==> src/rtl/mem_bus_arbiter.sv <==
// Two-port round-robin arbiter for a single memory bus: port 0 = instruction fetch,
// port 1 = load/store. One transaction in flight; reads return after RD_LATENCY + 2 cycles.
module mem_bus_arbiter #(
  parameter int unsigned RD_LATENCY = 1  // legal 1..15
) (
  input  logic        clk,
  input  logic        rst,
  input  logic        req0_valid,
  input  logic        req0_we,
  input  logic [31:0] req0_addr,
  input  logic [31:0] req0_wdata,
  output logic        req0_ready,
  output logic        req0_rvalid,
  output logic [31:0] req0_rdata,
  input  logic        req1_valid,
  input  logic        req1_we,
  input  logic [31:0] req1_addr,
  input  logic [31:0] req1_wdata,
  output logic        req1_ready,
  output logic        req1_rvalid,
  output logic [31:0] req1_rdata,
  output logic        mem_wr_en,
  output logic [31:0] mem_wr_addr,
  output logic [31:0] mem_wr_data,
  output logic        mem_rd_en,
  output logic [31:0] mem_rd_addr,
  input  logic [31:0] mem_rd_data,
  output logic        busy
);

  // Handshake: a request transfers on a rising edge where valid && ready; ready is only
  // offered in IDLE and only to the granted port, so at most one transfer per edge.

  localparam logic [3:0] LAT = 4'(RD_LATENCY);

  typedef enum logic [2:0] {
    IDLE     = 3'd0,
    WRITE    = 3'd1,
    RD_ISSUE = 3'd2,
    RD_WAIT  = 3'd3,
    RD_RESP  = 3'd4
  } state_e;

  state_e      state_q, state_d;
  logic        last_grant_q, last_grant_d;
  logic        owner_q, owner_d;
  logic [3:0]  cnt_q, cnt_d;
  logic [31:0] wr_addr_q, wr_addr_d;
  logic [31:0] wr_data_q, wr_data_d;
  logic [31:0] rd_addr_q, rd_addr_d;
  logic [31:0] rdata0_q, rdata0_d;
  logic [31:0] rdata1_q, rdata1_d;

  logic        any_valid;
  logic        grant_port;
  logic        accept;
  logic        sel_we;
  logic [31:0] sel_addr;
  logic [31:0] sel_wdata;

  // Tie goes to the port that did not win last time; a lone requester always wins.
  always_comb begin
    any_valid  = req0_valid | req1_valid;
    grant_port = (req0_valid && req1_valid) ? ~last_grant_q : req1_valid;
    accept     = rst && (state_q == IDLE) && any_valid;
    req0_ready = accept && !grant_port;
    req1_ready = accept && grant_port;
    sel_we     = grant_port ? req1_we    : req0_we;
    sel_addr   = grant_port ? req1_addr  : req0_addr;
    sel_wdata  = grant_port ? req1_wdata : req0_wdata;
  end

  always_comb begin
    state_d      = state_q;
    last_grant_d = last_grant_q;
    owner_d      = owner_q;
    cnt_d        = cnt_q;
    wr_addr_d    = wr_addr_q;
    wr_data_d    = wr_data_q;
    rd_addr_d    = rd_addr_q;
    rdata0_d     = rdata0_q;
    rdata1_d     = rdata1_q;
    unique case (state_q)
      IDLE: begin
        if (accept) begin
          owner_d      = grant_port;
          last_grant_d = grant_port;
          if (sel_we) begin
            wr_addr_d = sel_addr;
            wr_data_d = sel_wdata;
            state_d   = WRITE;
          end else begin
            rd_addr_d = sel_addr;
            state_d   = RD_ISSUE;
          end
        end
      end
      WRITE: state_d = IDLE;
      RD_ISSUE: begin
        cnt_d   = LAT;
        state_d = RD_WAIT;
      end
      RD_WAIT: begin
        cnt_d = cnt_q - 4'd1;
        // Counter reaches 1 in the cycle the memory presents the data.
        if (cnt_q == 4'd1) begin
          if (owner_q) rdata1_d = mem_rd_data;
          else         rdata0_d = mem_rd_data;
          state_d = RD_RESP;
        end
      end
      RD_RESP: state_d = IDLE;
      default: state_d = IDLE;
    endcase
  end

  always_ff @(posedge clk or negedge rst) begin
    if (!rst) begin
      state_q      <= IDLE;
      last_grant_q <= 1'b1;
      owner_q      <= 1'b0;
      cnt_q        <= 4'd0;
      wr_addr_q    <= 32'd0;
      wr_data_q    <= 32'd0;
      rd_addr_q    <= 32'd0;
      rdata0_q     <= 32'd0;
      rdata1_q     <= 32'd0;
    end else begin
      state_q      <= state_d;
      last_grant_q <= last_grant_d;
      owner_q      <= owner_d;
      cnt_q        <= cnt_d;
      wr_addr_q    <= wr_addr_d;
      wr_data_q    <= wr_data_d;
      rd_addr_q    <= rd_addr_d;
      rdata0_q     <= rdata0_d;
      rdata1_q     <= rdata1_d;
    end
  end

  always_comb begin
    mem_wr_en   = (state_q == WRITE);
    mem_rd_en   = (state_q == RD_ISSUE);
    mem_wr_addr = wr_addr_q;
    mem_wr_data = wr_data_q;
    mem_rd_addr = rd_addr_q;
    req0_rvalid = (state_q == RD_RESP) && !owner_q;
    req1_rvalid = (state_q == RD_RESP) && owner_q;
    req0_rdata  = rdata0_q;
    req1_rdata  = rdata1_q;
    busy        = (state_q != IDLE);
  end

endmodule

==> config.mk <==
export PLATFORM = ihp-sg13g2
export DESIGN_NAME = mem_bus_arbiter
export DESIGN_NICKNAME = d
export VERILOG_FILES = /design/src/rtl/mem_bus_arbiter.sv
export SDC_FILE = /design/constraint.sdc
export NUM_CORES = 1
export LEC_CHECK = 0
export ABC_AREA = 1
export BUFFER_PORTS_ARGS = -buffer_cell sg13g2_buf_2
export CORE_ASPECT_RATIO = 0.8
export CORE_MARGIN = 20
export CORE_UTILIZATION = 27
export CTS_BUF_LIST = sg13g2_buf_4 sg13g2_buf_8 sg13g2_buf_16
export DETAILED_ROUTE_END_ITERATION = 8
export GPL_TIMING_DRIVEN = 0
export PLACE_DENSITY = 0.52
export SYNTH_ARGS = -nofsm -noshare
export SYNTH_HDL_FRONTEND = slang
export SYNTH_SLANG_ARGS = --single-unit
==> constraint.sdc <==
create_clock -name clk -period 1.5 [get_ports clk]
set_clock_uncertainty 0.15 [all_clocks]
set_input_delay 0.075 -clock clk [delete_from_list [all_inputs] [get_ports clk]]
set_output_delay 0.075 -clock clk [all_outputs]
set_load 0.02 [all_outputs]
-- Word-level counts from Yosys, hierarchy flattened
Index checks and enable logic that the tools add are counted.
- flip-flop bits (word level): 169
- logic and storage cells: 48
- bitwise operators: 4
- equality and inequality tests: 7
- reduce and logical (&&, ||, !) cells: 18
- multiplexer cells: 9
- add/subtract/negate cells: 1
- operators with widths (cell ; count):
    two-way mux 32 bit ; 2
    AND reduction 3 bit ; 4
    case mux 3 bit (3 select lines) ; 1
    case mux 4 bit (2 select lines) ; 1
    logical AND 1 bit ; 7
    equality test 3 x 2 -> 1 bit (second input constant) ; 2
    two-way mux 3 bit ; 2
    equality test 4 x 1 -> 1 bit (second input constant) ; 1
    inequality test 2 bit (second input constant) ; 2
    AND reduction 2 bit ; 2
    subtractor 4 x 1 -> 4 bit (second input constant) ; 1
    equality test 3 x 1 -> 1 bit (second input constant) ; 1
    equality test 3 bit (second input constant) ; 1
    zero test 3 bit ; 1
    NOT 1 bit ; 3
    nonzero test 3 bit ; 1
    zero test 1 bit ; 2
    two-way mux 1 bit ; 2
    two-way mux 2 bit ; 1
    nonzero test 2 bit ; 1
    OR 1 bit ; 1

-- Longest topological paths before layout
Gate-level depths: netlist of run 1.
- depth in word-level cells: 6
- mapped depth: 12
- mapped depth without buffers: 9

-- Worst setup path before layout of run 1
Ideal clock, no wire load.
- path type: reg2reg
- start point: register state_q[0]
- end point: register wr_data_q[0] (netlist: mem_wr_data[0])
- library setup time: 127 ps
- buffers on the path: 5
- arrival: 951 ps
- data required time: 1223 ps
- period minus slack after synthesis: 1228 ps
- cell stages (with the launch flop): 11
- setup slack: 272 ps
- cell sequence: dfrbpq_1 buf_4 nor3_2 nand2_2 nor2b_2 buf_8 nand2_2 buf_4 buf_16 buf_8 o21ai_1
- longest elaborated chain between the ends: 4
- RTL lines (item ; RTL line ; RTL):
    start: declaration ; 44 ; state_e state_q, state_d;
    start signal: assignment ; 129 ; state_q <= state_d;
    zero test 3 bit (*) ; 65, 83 ;
    logical AND 1 bit (2 in series) ; 65 ; accept = rst && (state_q == IDLE) && any_valid;
    AND reduction 3 bit (no line) (*) ; n/a ;
    end signal: assignment ; 134 ; wr_data_q <= wr_data_d;
    end: declaration ; 49 ; logic [31:0] wr_data_q, wr_data_d;
Mark *: on every way between the ends. The rest lies on a longest branch, timed or not.
A chain may end at the register's enable or synchronous reset.

-- Final worst setup path of run 1
- start point: register last_grant_q
- end point: register wr_data_q[4] (netlist: mem_wr_data[4])
- longest elaborated chain between the ends: 4
- elaborated cells on any way between the ends: 5
- classes of those cells: mux (3); bitwise (1); reduce/logical (1)
- RTL lines (item ; RTL line ; RTL):
    start: declaration ; 45 ; logic last_grant_q, last_grant_d;
    start signal: assignment ; 130 ; last_grant_q <= last_grant_d;
    NOT 1 bit (*) ; 64 ; grant_port = (req0_valid && req1_valid) ? ~last_grant_q : req1_valid;
    two-way mux 1 bit (*) ; 64 ;
    two-way mux 1 bit ; 68 ; sel_we = grant_port ? req1_we : req0_we;
    AND reduction 3 bit (no line) ; n/a ;
Marks and branches as above.

==> out/metrics.csv, run 1 <==
metric;value;unit
number of global-route vias before repair;8868;
vias per inst;5.384;
final period utilization;97.60;%
Layout area overhead;62.00;%
Post-DP Area;17630;sq um
max-fanout violation count;1;
CTS tree;done;
Final HPWL DP;37410;um
Die W;294.8;um
GPL Wtd Cong;0.5530;
max cap viols;0;
Power Dens Cells;921.6;nW/um^2
Cell Rows;53;
largest net degree at the start of global routing;17;
register area share after synthesis;59.02;%
multi-input logic area;4601;sq um
Metal2 Use GR;20.61;%
synthesized instance count;869;
I/O Buffers;332;
Worst Tran Pin Value;266.0;ps
core area;50970;sq um
H-tree levels;5;
CTS Buf Count;49;
Initial Util;27.52;%
status;complete, but fails checks;
drt first-iter violations;382;
critical path peak fanout;8;
clock slew at reported path FFs;30;ps
Metal4 Use GR;0.3914;%
most used cell, CP;buf_16;
Initial DRT Pass Iterations;4;
ant diodes;0;
failing checks;max-fanout violations;
Well-Tap Cells;0;
Post-Syn Area;14030;sq um
Remaining DRCs;0;
crit path launch type;register;
Crit Path Class;reg2reg;
GRT Max-Usage Layer;Metal2;
Pleak;1961;nW
register area;8285;sq um
Filler cells;3071;
flops & latches, synth;169;
Crit-path slowest cell;dfrbpq_1;
antenna viol nets, final;0;
Die Span Y;243.9;um
worst endpoint required time;1590;ps
worst ir drop on vdd;31.93;mV
Critical Path, Cell by Cell;inv_2 -> nand2_2 -> nand2_1 -> buf_2 -> buf_1 -> nand2_1 -> nand2_2 -> nand2_2 -> buf_8 -> buf_16 -> buf_16 -> buf_16 -> buf_16 -> o21ai_1;
worst hold path class;in2async;
GR Util Metal3;15.10;%
Fmax;0.6830;GHz
CP Capture Type;register;
FF-to-FF path depth;14;
Skew-Pair Late Insertion Delay;370;ps
final hold viol count;0;
Slew Limit Headroom;89.39;%
CTS root buf;buf_8;
Nets;1699;
setup slack, reg-to-reg;40;ps
Worst path max stage delay;170;ps
die footprint;71900;sq um
worst hold margin;4.131;ps
All-Layer GR Usage;8.884;%
RSZ-0062 raised after global routing;true;
Mapped Nets;1035;
min Tclk post-route;1464;ps
Synth warnings;1;
GR Overflow Total;0;
Reg2Reg Launch Point;last_grant_q;
wire length per cell;32.11;um
final setup violation count;0;
io pins;333;
Routed Wire Length;49450;um
antenna violations before repair;0;
share of cells above drive strength 1;32.08;%
first-pass GRT wire length;70370;um
Mean Syn Cell Area;16.14;sq um
Max Slew Vio Count;0;
via count;8291;
Distinct cells, synth;23;
Longest Clk Path Bufs;3;
clk sink count;169;
crit path DAT;1550;ps
Finished Cell Area;22720;sq um
reg2reg end;mem_wr_data[4];
metrics by stage:
| stage | utilization (%) | setup slack, ps | TNS, ps | instances | power [mW] |
|---|---|---|---|---|---|
| floorplan | - | 272.3 | 0 | 869 | 12.68 |
| global placement | 33.43 | -1570 | -349490 | 1201 | 15.49 |
| detailed placement | 34.60 | -1183 | -98570 | 1283 | 15.66 |
| CTS | 44.33 | -38.74 | -84.85 | 1529 | 21.06 |
| global route | 44.59 | -39.74 | -433.9 | 1540 | 21.99 |
| finish | 44.59 | 35.95 | 0 | 1540 | 20.94 |
cells in the final DEF (no fill, tap or decap):
| cell | count |
|---|---|
| inv_1 | 87 |
| nor3_2 | 1 |
| buf_16 | 24 |
| inv_2 | 1 |
| inv_4 | 2 |
| nand2b_1 | 33 |
| buf_1 | 76 |
| nor2_2 | 4 |
| a21oi_1 | 3 |
| and3_1 | 1 |
| nor2_1 | 7 |
| nor4_1 | 2 |
| nor2b_2 | 1 |
| or2_1 | 1 |
| dfrbpq_1 | 166 |
| buf_4 | 36 |
| xnor2_1 | 1 |
| a22oi_1 | 1 |
| buf_8 | 48 |
| nand2_1 | 302 |
| dfrbpq_2 | 3 |
| nand2_2 | 7 |
| o21ai_1 | 164 |
| nand3_1 | 36 |
| buf_2 | 367 |
| dlygate4sd3_1 | 166 |
worst max path at each step:
stage / start / endpoint / slack, ps / cells after the start
3_3_place_gp: rst / mem_wr_data[24] / -1570 / 9
2_1_floorplan: state_q[0] / mem_wr_data[0] / 270 / 10
3_5_place_dp: rst / mem_wr_data[5] / -1180 / 15
5_1_grt: last_grant_q / mem_wr_data[17] / -40 / 14
4_1_cts: last_grant_q / req1_ready / -40 / 10
6_report: last_grant_q / mem_wr_data[4] / 40 / 14
cell families (layout without fill, tap and decap cells):
logic type                Yosys count  in the layout  synth area share [%]
AOI/OAI and AO/OA                 168            168                 10.88
xor gates and xnor gates            1              1                0.1035
buffers and inverters             136            807                 8.304
DFF                               169            169                 59.02
and+or+nand+nor                   395            395                 21.69
area by class of cell:
cell class | instances | area share, %
clock inverters | 9 | 0.2156
inverters | 81 | 1.996
multi-input cells | 564 | 20.25
plain buffers | 54 | 3.649
clock buffers | 49 | 6.619
repair buffers | 614 | 30.81
flip-flops and latches | 169 | 36.46
critical path, delay by kind of cell, from the launching register on:
kind | cells | cell delay (ps)
AOI/OAI and AO/OA | 1 | 90
buffers and inverters | 8 | 610
DFF | 1 | 170
and+or+nand+nor | 5 | 310
synth_stat cells:
| cell | count | share of area, % |
|---|---|---|
| nor4_1 | 2 | 0.16 |
| nor2b_2 | 1 | 0.091 |
| buf_8 | 8 | 1.3 |
| buf_4 | 17 | 1.8 |
| and3_1 | 1 | 0.091 |
| buf_1 | 14 | 0.72 |
| inv_4 | 1 | 0.078 |
| nand3_1 | 36 | 2.3 |
| nor2_1 | 9 | 0.47 |
| nor2_2 | 2 | 0.16 |
| buf_2 | 15 | 0.97 |
| a22oi_1 | 1 | 0.077 |
| dfrbpq_1 | 169 | 59 |
| buf_16 | 1 | 0.32 |
| nand2b_1 | 33 | 2.1 |
| nand2_2 | 4 | 0.31 |
| xnor2_1 | 1 | 0.10 |
| or2_1 | 1 | 0.065 |
| nor3_2 | 1 | 0.12 |
| nand2_1 | 305 | 16 |
| o21ai_1 | 164 | 11 |
| inv_1 | 80 | 3.1 |
| a21oi_1 | 3 | 0.19 |
sequential cells by signal, indices dropped and copies added (netlist names):
| signal | flops |
|---|---|
| mem_wr_data | 32 |
| cnt_q | 4 |
| mem_wr_addr | 32 |
| req1_rdata | 32 |
| mem_rd_addr | 32 |
| owner_q | 1 |
| state_q | 3 |
| req0_rdata | 32 |
| last_grant_q | 1 |
power breakdown:
part / switching (mW) / internal [mW]
clock network: 1.56 / 3.18
logic: 3.73 / 2.71
registers: 0.700 / 9.05
total: 6.00 / 14.9
layer usage:
metal,vias up,wire [um]
Metal2,3891,25250
Metal1,4222,-
Metal5,-,0
Metal4,0,1437
Metal3,178,22770
what timing repair did:
item	4_1_cts	5_1_grt
hold buffers	166	0
pin swaps	16	10
hold endpoints to repair	162	0
setup endpoints to repair	158	151
gates cloned	0	0
setup buffers	24	15
resized for setup	81	34
No activity file was read; power rests on OpenSTA's default activity.
==> run 2, diff against run 1 <==
- clock period: 1.5 -> 1.68 ns (I/O delays scaled with it)
==> run 2 against run 1 <==
- the run still ends with max-fanout violations unresolved
- worst hold slack improved by 14 ps
- die area did not move
- sequential share of layout area rose by 1.0 points
- routed wire length fell by 1.5%
- highest routed layer is now Metal5
==> out/metrics.csv, run 2 (synthesized netlist as in run 1, its figures left out) <==
metric;value;unit
Initial Util;27.52;%
GR Overflow Total;0;
die footprint;71900;sq um
drt first-iter violations;408;
Power Dens Cells;837.4;nW/um^2
WL Metal2;24680;um
antenna viol nets, final;0;
Switching Power;5.306;mW
status;complete, but fails checks;
Die Span Y;243.9;um
antenna violations before repair;0;
worst ir drop on vdd;15.16;mV
CP Capture Type;register;
final period utilization;93.23;%
crit path DAT;1660;ps
Final HPWL DP;37410;um
I/O Buffers;332;
crit path launch type;register;
Reg2Reg Launch Point;state_q[0];
Die W;294.8;um
critical path peak fanout;8;
Slew Limit Headroom;88.70;%
Nets;1669;
clock network power share;22.9;%
max cap viols;0;
ant diodes;0;
Comb pwr share;30.1;%
first-pass GRT wire length;69480;um
Cell Count, Final, Fillers Out;1510;
min Tclk post-route;1566;ps
Worst Tran Pin Value;283.4;ps
final hold viol count;0;
largest net degree at the start of global routing;17;
via count;8165;
Filler cells;3101;
Crit Path Class;reg2reg;
Pleak;1989;nW
Routed Wire Length;48720;um
Metal4 Wirelength;1306;um
Internal Power;13.19;mW
FF-to-FF path depth;13;
GPL Wtd Cong;0.5530;
failing checks;max-fanout violations;
H-tree levels;5;
leading cell type in the layout, fill and taps excluded;buf_2;
Skew-Pair Late Insertion Delay;370;ps
core area;50970;sq um
worst hold path class;in2async;
io pins;333;
Layout area overhead;57.51;%
clk sink count;169;
share of cells above drive strength 1;30.40;%
Metal3 wire len;22730;um
max-fanout violation count;1;
clock slew at reported path FFs;30;ps
Well-Tap Cells;0;
Remaining DRCs;0;
vias per inst;5.407;
All-Layer GR Usage;8.760;%
Sw Ratio;28.68;%
worst hold margin;17.71;ps
wire length per cell;32.26;um
Cell Rows;53;
Longest Clk Path Bufs;3;
Initial DRT Pass Iterations;4;
Flop pwr share;47.0;%
DP Cell Count;1283;
Fmax;0.6385;GHz
worst endpoint required time;1770;ps
commonest non-fill, non-tap cells in the layout;buf_2, nand2_1, dfrbpq_1;
CTS Buf Count;49;
Setup crit start;state_q[0];
RSZ-0062 raised after global routing;false;
CTS root buf;buf_8;
final setup violation count;0;
reg2reg end;mem_wr_data[7];
setup slack, reg-to-reg;110;ps
number of global-route vias before repair;8756;
CTS tree;done;
Max Slew Vio Count;0;
run 2: repair_timing:
| item | CTS | global route |
|---|---|---|
| setup endpoints to repair | 154 | 84 |
| setup buffers | 2 | 3 |
| hold endpoints to repair | 162 | 0 |
| pin swaps | 2 | 3 |
| hold buffers | 166 | 0 |
| resized for setup | 25 | 21 |
run 2: worst max-delay path by stage:
stage / end / slack [ps] / cells past startpoint
after floorplan: mem_wr_data[0] / 450 / 10
after global placement: mem_wr_data[24] / -1400 / 9
after detailed placement: mem_wr_data[5] / -1010 / 15
after CTS: mem_wr_data[17] / 6 / 13
after global routing: req1_ready / 3 / 9
final: mem_wr_data[7] / 110 / 13
run 2: layout make-up:
| type | instances | area [sq um] | share of cell area, % |
|---|---|---|---|
| plain buffers | 54 | 738.5 | 3.342 |
| inverters | 81 | 448.2 | 2.028 |
| repair buffers | 584 | 6485 | 29.35 |
| clock buffers | 49 | 1504 | 6.808 |
| flip-flops and latches | 169 | 8279 | 37.47 |
| multi-input cells | 564 | 4590 | 20.78 |
| clock inverters | 9 | 48.99 | 0.2217 |
run 2: metrics by stage:
step | cell area (sq um) | total power, mW | util [%] | setup slack (ps) | setup TNS [ps]
3_3_place_gp | 17040 | 13.83 | 33.43 | -1399 | -303170
5_1_grt | 22090 | 19.43 | 43.35 | 3.036 | 0
4_1_cts | 22010 | 18.61 | 43.19 | 5.982 | 0
3_5_place_dp | 17630 | 13.98 | 34.60 | -1012 | -69700
6_report | 22090 | 18.50 | 43.35 | 113.8 | 0
2_1_floorplan | 14030 | 11.32 | - | 452.3 | 0
run 2: power groups by stage:
stage | clock [mW] | combinational (mW) | sequential, mW
final | 4.24 | 5.56 | 8.70
after global routing | 4.48 | 6.10 | 8.85
after CTS | 4.30 | 5.61 | 8.70
after detailed placement | 0 | 5.26 | 8.72
after global placement | 0 | 5.10 | 8.73
after floorplan | 0 | 1.64 | 9.68
run 2: layer usage:
| layer | GRT usage (%) | part of all wire [%] | vias to the layer above |
|---|---|---|---|
| Metal4 | 0.3252 | 2.7 | 2 |
| Metal3 | 14.97 | 47 | 167 |
| Metal2 | 20.27 | 51 | 3836 |
| Metal5 | 0 | 0.014 | - |
| Metal1 | - | - | 4160 |
run 2: critical path: stages (launching register included):
cell and delay (ps):
dfrbpq_1 170, buf_4 90, nor3_2 110, nand2_2 80
nor2b_2 70, buf_8 90, buf_8 80, nand2_2 50
buf_8 100, buf_16 80, buf_8 90, buf_8 80
buf_4 100, o21ai_1 100
==> run 3, diff against run 2 <==
- CTS_BUF_LIST: sg13g2_buf_4 sg13g2_buf_8 sg13g2_buf_16 -> default
- PLACE_DENSITY: 0.52 -> 0.51
==> run 3 against run 2 <==
- the run ends with negative hold slack, max-fanout violations unresolved
- clock power about the same
- sequential power about the same
- count of clock-buffer cells in the layout unchanged
- fmax down 1.9%
- setup slack worse by 31 ps
- highest routed layer is now Metal4
- sequential share of layout area down 0.050 points
- cell count up 0.13%
- die area unchanged
- first-iteration DRC count up 7.4%
- critical path depth unchanged
- non-clock buffer count up 2
- largest cell class unchanged
- core utilization up 0.068 points
==> out/metrics.csv, run 3 (synthesized netlist as in run 1, its figures left out) <==
metric;value;unit
status;complete, but fails checks;
failing checks;negative hold slack, max-fanout violations;
Final HPWL DP;37770;um
Routed Wire Length;48510;um
Critical Path, Cell by Cell;buf_8 -> nor3_2 -> nand2_2 -> nor2b_2 -> buf_8 -> buf_8 -> nand2_2 -> buf_8 -> buf_16 -> buf_8 -> buf_8 -> buf_4 -> o21ai_1;
All-Layer GR Usage;8.771;%
most used cell, CP;buf_8;
antenna viol nets, final;0;
CP Buf/Inv Count;8;
FF-to-FF path depth;13;
max cap viols;0;
clock slew at reported path FFs;30;ps
crit path launch type;register;
CTS Buf Count;49;
CTS tree;done;
GR Overflow Total;0;
commonest non-fill, non-tap cells in the layout;buf_2, nand2_1, dfrbpq_1;
Reg2Reg Launch Point;state_q[0];
Power Dens Cells;838.3;nW/um^2
largest net degree at the start of global routing;17;
Skew-Pair Late Insertion Delay;380;ps
Layout area overhead;57.75;%
antenna violations before repair;0;
max-fanout violation count;1;
Cell Rows;53;
DP Worst Slack;-941.7;ps
number of global-route vias before repair;9007;
CP Capture Type;register;
Pleak;1975;nW
first-pass GRT wire length;69960;um
min Tclk post-route;1597;ps
final setup violation count;0;
Worst Tran Pin Value;293.3;ps
I/O Buffers;332;
Die Span Y;243.9;um
H-tree levels;5;
Sw Ratio;28.65;%
core area;50970;sq um
Internal Power;13.23;mW
drt first-iter violations;438;
CTS root buf;buf_8;
via count;8143;
RSZ-0062 raised after global routing;true;
Finished Cell Area;22130;sq um
Initial DRT Pass Iterations;4;
worst endpoint required time;1770;ps
Fmax;0.6262;GHz
Flop pwr share;47.0;%
Layout Utilization;43.42;%
Crit Path Class;reg2reg;
worst ir drop on vdd;47.54;mV
Comb pwr share;30.1;%
leading cell type in the layout, fill and taps excluded;buf_2;
worst hold margin;-17.49;ps
Slew Limit Headroom;88.30;%
Well-Tap Cells;0;
Initial Util;27.52;%
wire length per cell;32.09;um
clock network power share;22.9;%
CP Depth;13;
clk sink count;169;
Post-DP Area;17630;sq um
Switching Power;5.314;mW
crit path DAT;1680;ps
ant diodes;0;
Max Slew Vio Count;0;
final hold viol count;3;
worst setup margin;83.11;ps
Longest Clk Path Bufs;3;
Crit-path slowest cell;dfrbpq_2;
Die W;294.8;um
Worst path max stage delay;180;ps
critical path peak fanout;8;
worst hold path class;in2async;
Remaining DRCs;0;
final period utilization;95.05;%
setup slack, reg-to-reg;80;ps
io pins;333;
Nets;1671;
share of cells above drive strength 1;30.49;%
vias per inst;5.386;
GPL Wtd Cong;0.5535;
crit-path leading delay family;buffers and inverters;
setup TNS;0;ps
die footprint;71900;sq um
reg2reg end;mem_wr_data[11];
Worst Setup EP;mem_wr_data[11];
Total Power;18.55;mW
Setup crit start;state_q[0];
==> run 3: cell types whose count changed in the layout (fill, tap and decap cells not counted) <==
cell | before | now
buf_1 | 74 | 73
buf_2 | 360 | 363
buf_4 | 23 | 20
buf_8 | 47 | 48
dfrbpq_1 | 169 | 168
dfrbpq_2 | 0 | 1
dlygate4sd2_1 | 0 | 1
dlygate4sd3_1 | 166 | 167
inv_1 | 88 | 89
inv_2 | 1 | 0
nor2_1 | 8 | 7
nor2_2 | 3 | 4
==> run 3: worst min-delay path by stage <==
stage | slack, ps | to | startpoint | depth (start not counted)
finish | -20 | mem_wr_data[12] | rst | 2
global route | 10 | mem_wr_addr[30] | rst | 2
CTS | 3 | mem_wr_addr[30] | rst | 2
detailed placement | 130 | req1_rdata[11] | mem_rd_data[11] | 3
global placement | 130 | req0_rdata[25] | req0_rdata[25] | 2
floorplan | 30 | cnt_q[0] | rst | 0
==> run 3: routing by layer <==
metal / share of wire (%) / GRT usage [%] / up-vias / wire (um)
Metal5: 0 / 0 / - / 0
Metal4: 2.3 / 0.1927 / 0 / 1106
Metal3: 47 / 14.98 / 161 / 22750
Metal2: 51 / 20.45 / 3823 / 24660
Metal1: - / - / 4159 / -
==> run 3: per-stage QoR <==
step / cells / hold slack, ps
final: 1512 / -17.49
after detailed placement: 1282 / 130.1
after global placement: 1201 / 127.1
after CTS: 1512 / 2.769
after global routing: 1512 / 11.67
after floorplan: 869 / 31.01
==> run 3: area by class of cell <==
| type | instances | area (sq um) |
|---|---|---|
| Fill cell | 3155 | 28840 |
| Sequential cell | 169 | 8281 |
| Timing Repair Buffer | 586 | 6508 |
| Multi-Input combinational cell | 564 | 4594 |
| Clock buffer | 49 | 1504 |
| Buffer | 54 | 745.7 |
| Inverter | 81 | 446.3 |
| Clock inverter | 9 | 48.99 |
==> run 3: what timing repair did <==
item | CTS | global route
endpoints found under the setup margin | 109 | 117
gates resized for setup | 25 | 23
setup buffers | 6 | 2
hold buffers | 168 | 0
gates cloned | 0 | 0
endpoints found under the hold margin | 162 | 0
pin swaps | 3 | 6
==> run 3: power by group through the flow <==
stage | Clock, mW | Sequential [mW] | Combinational [mW]
2_1_floorplan | 0 | 9.68 | 1.64
3_3_place_gp | 0 | 8.74 | 5.12
3_5_place_dp | 0 | 8.73 | 5.27
4_1_cts | 4.31 | 8.71 | 5.65
5_1_grt | 4.49 | 8.86 | 6.13
6_report | 4.25 | 8.71 | 5.59
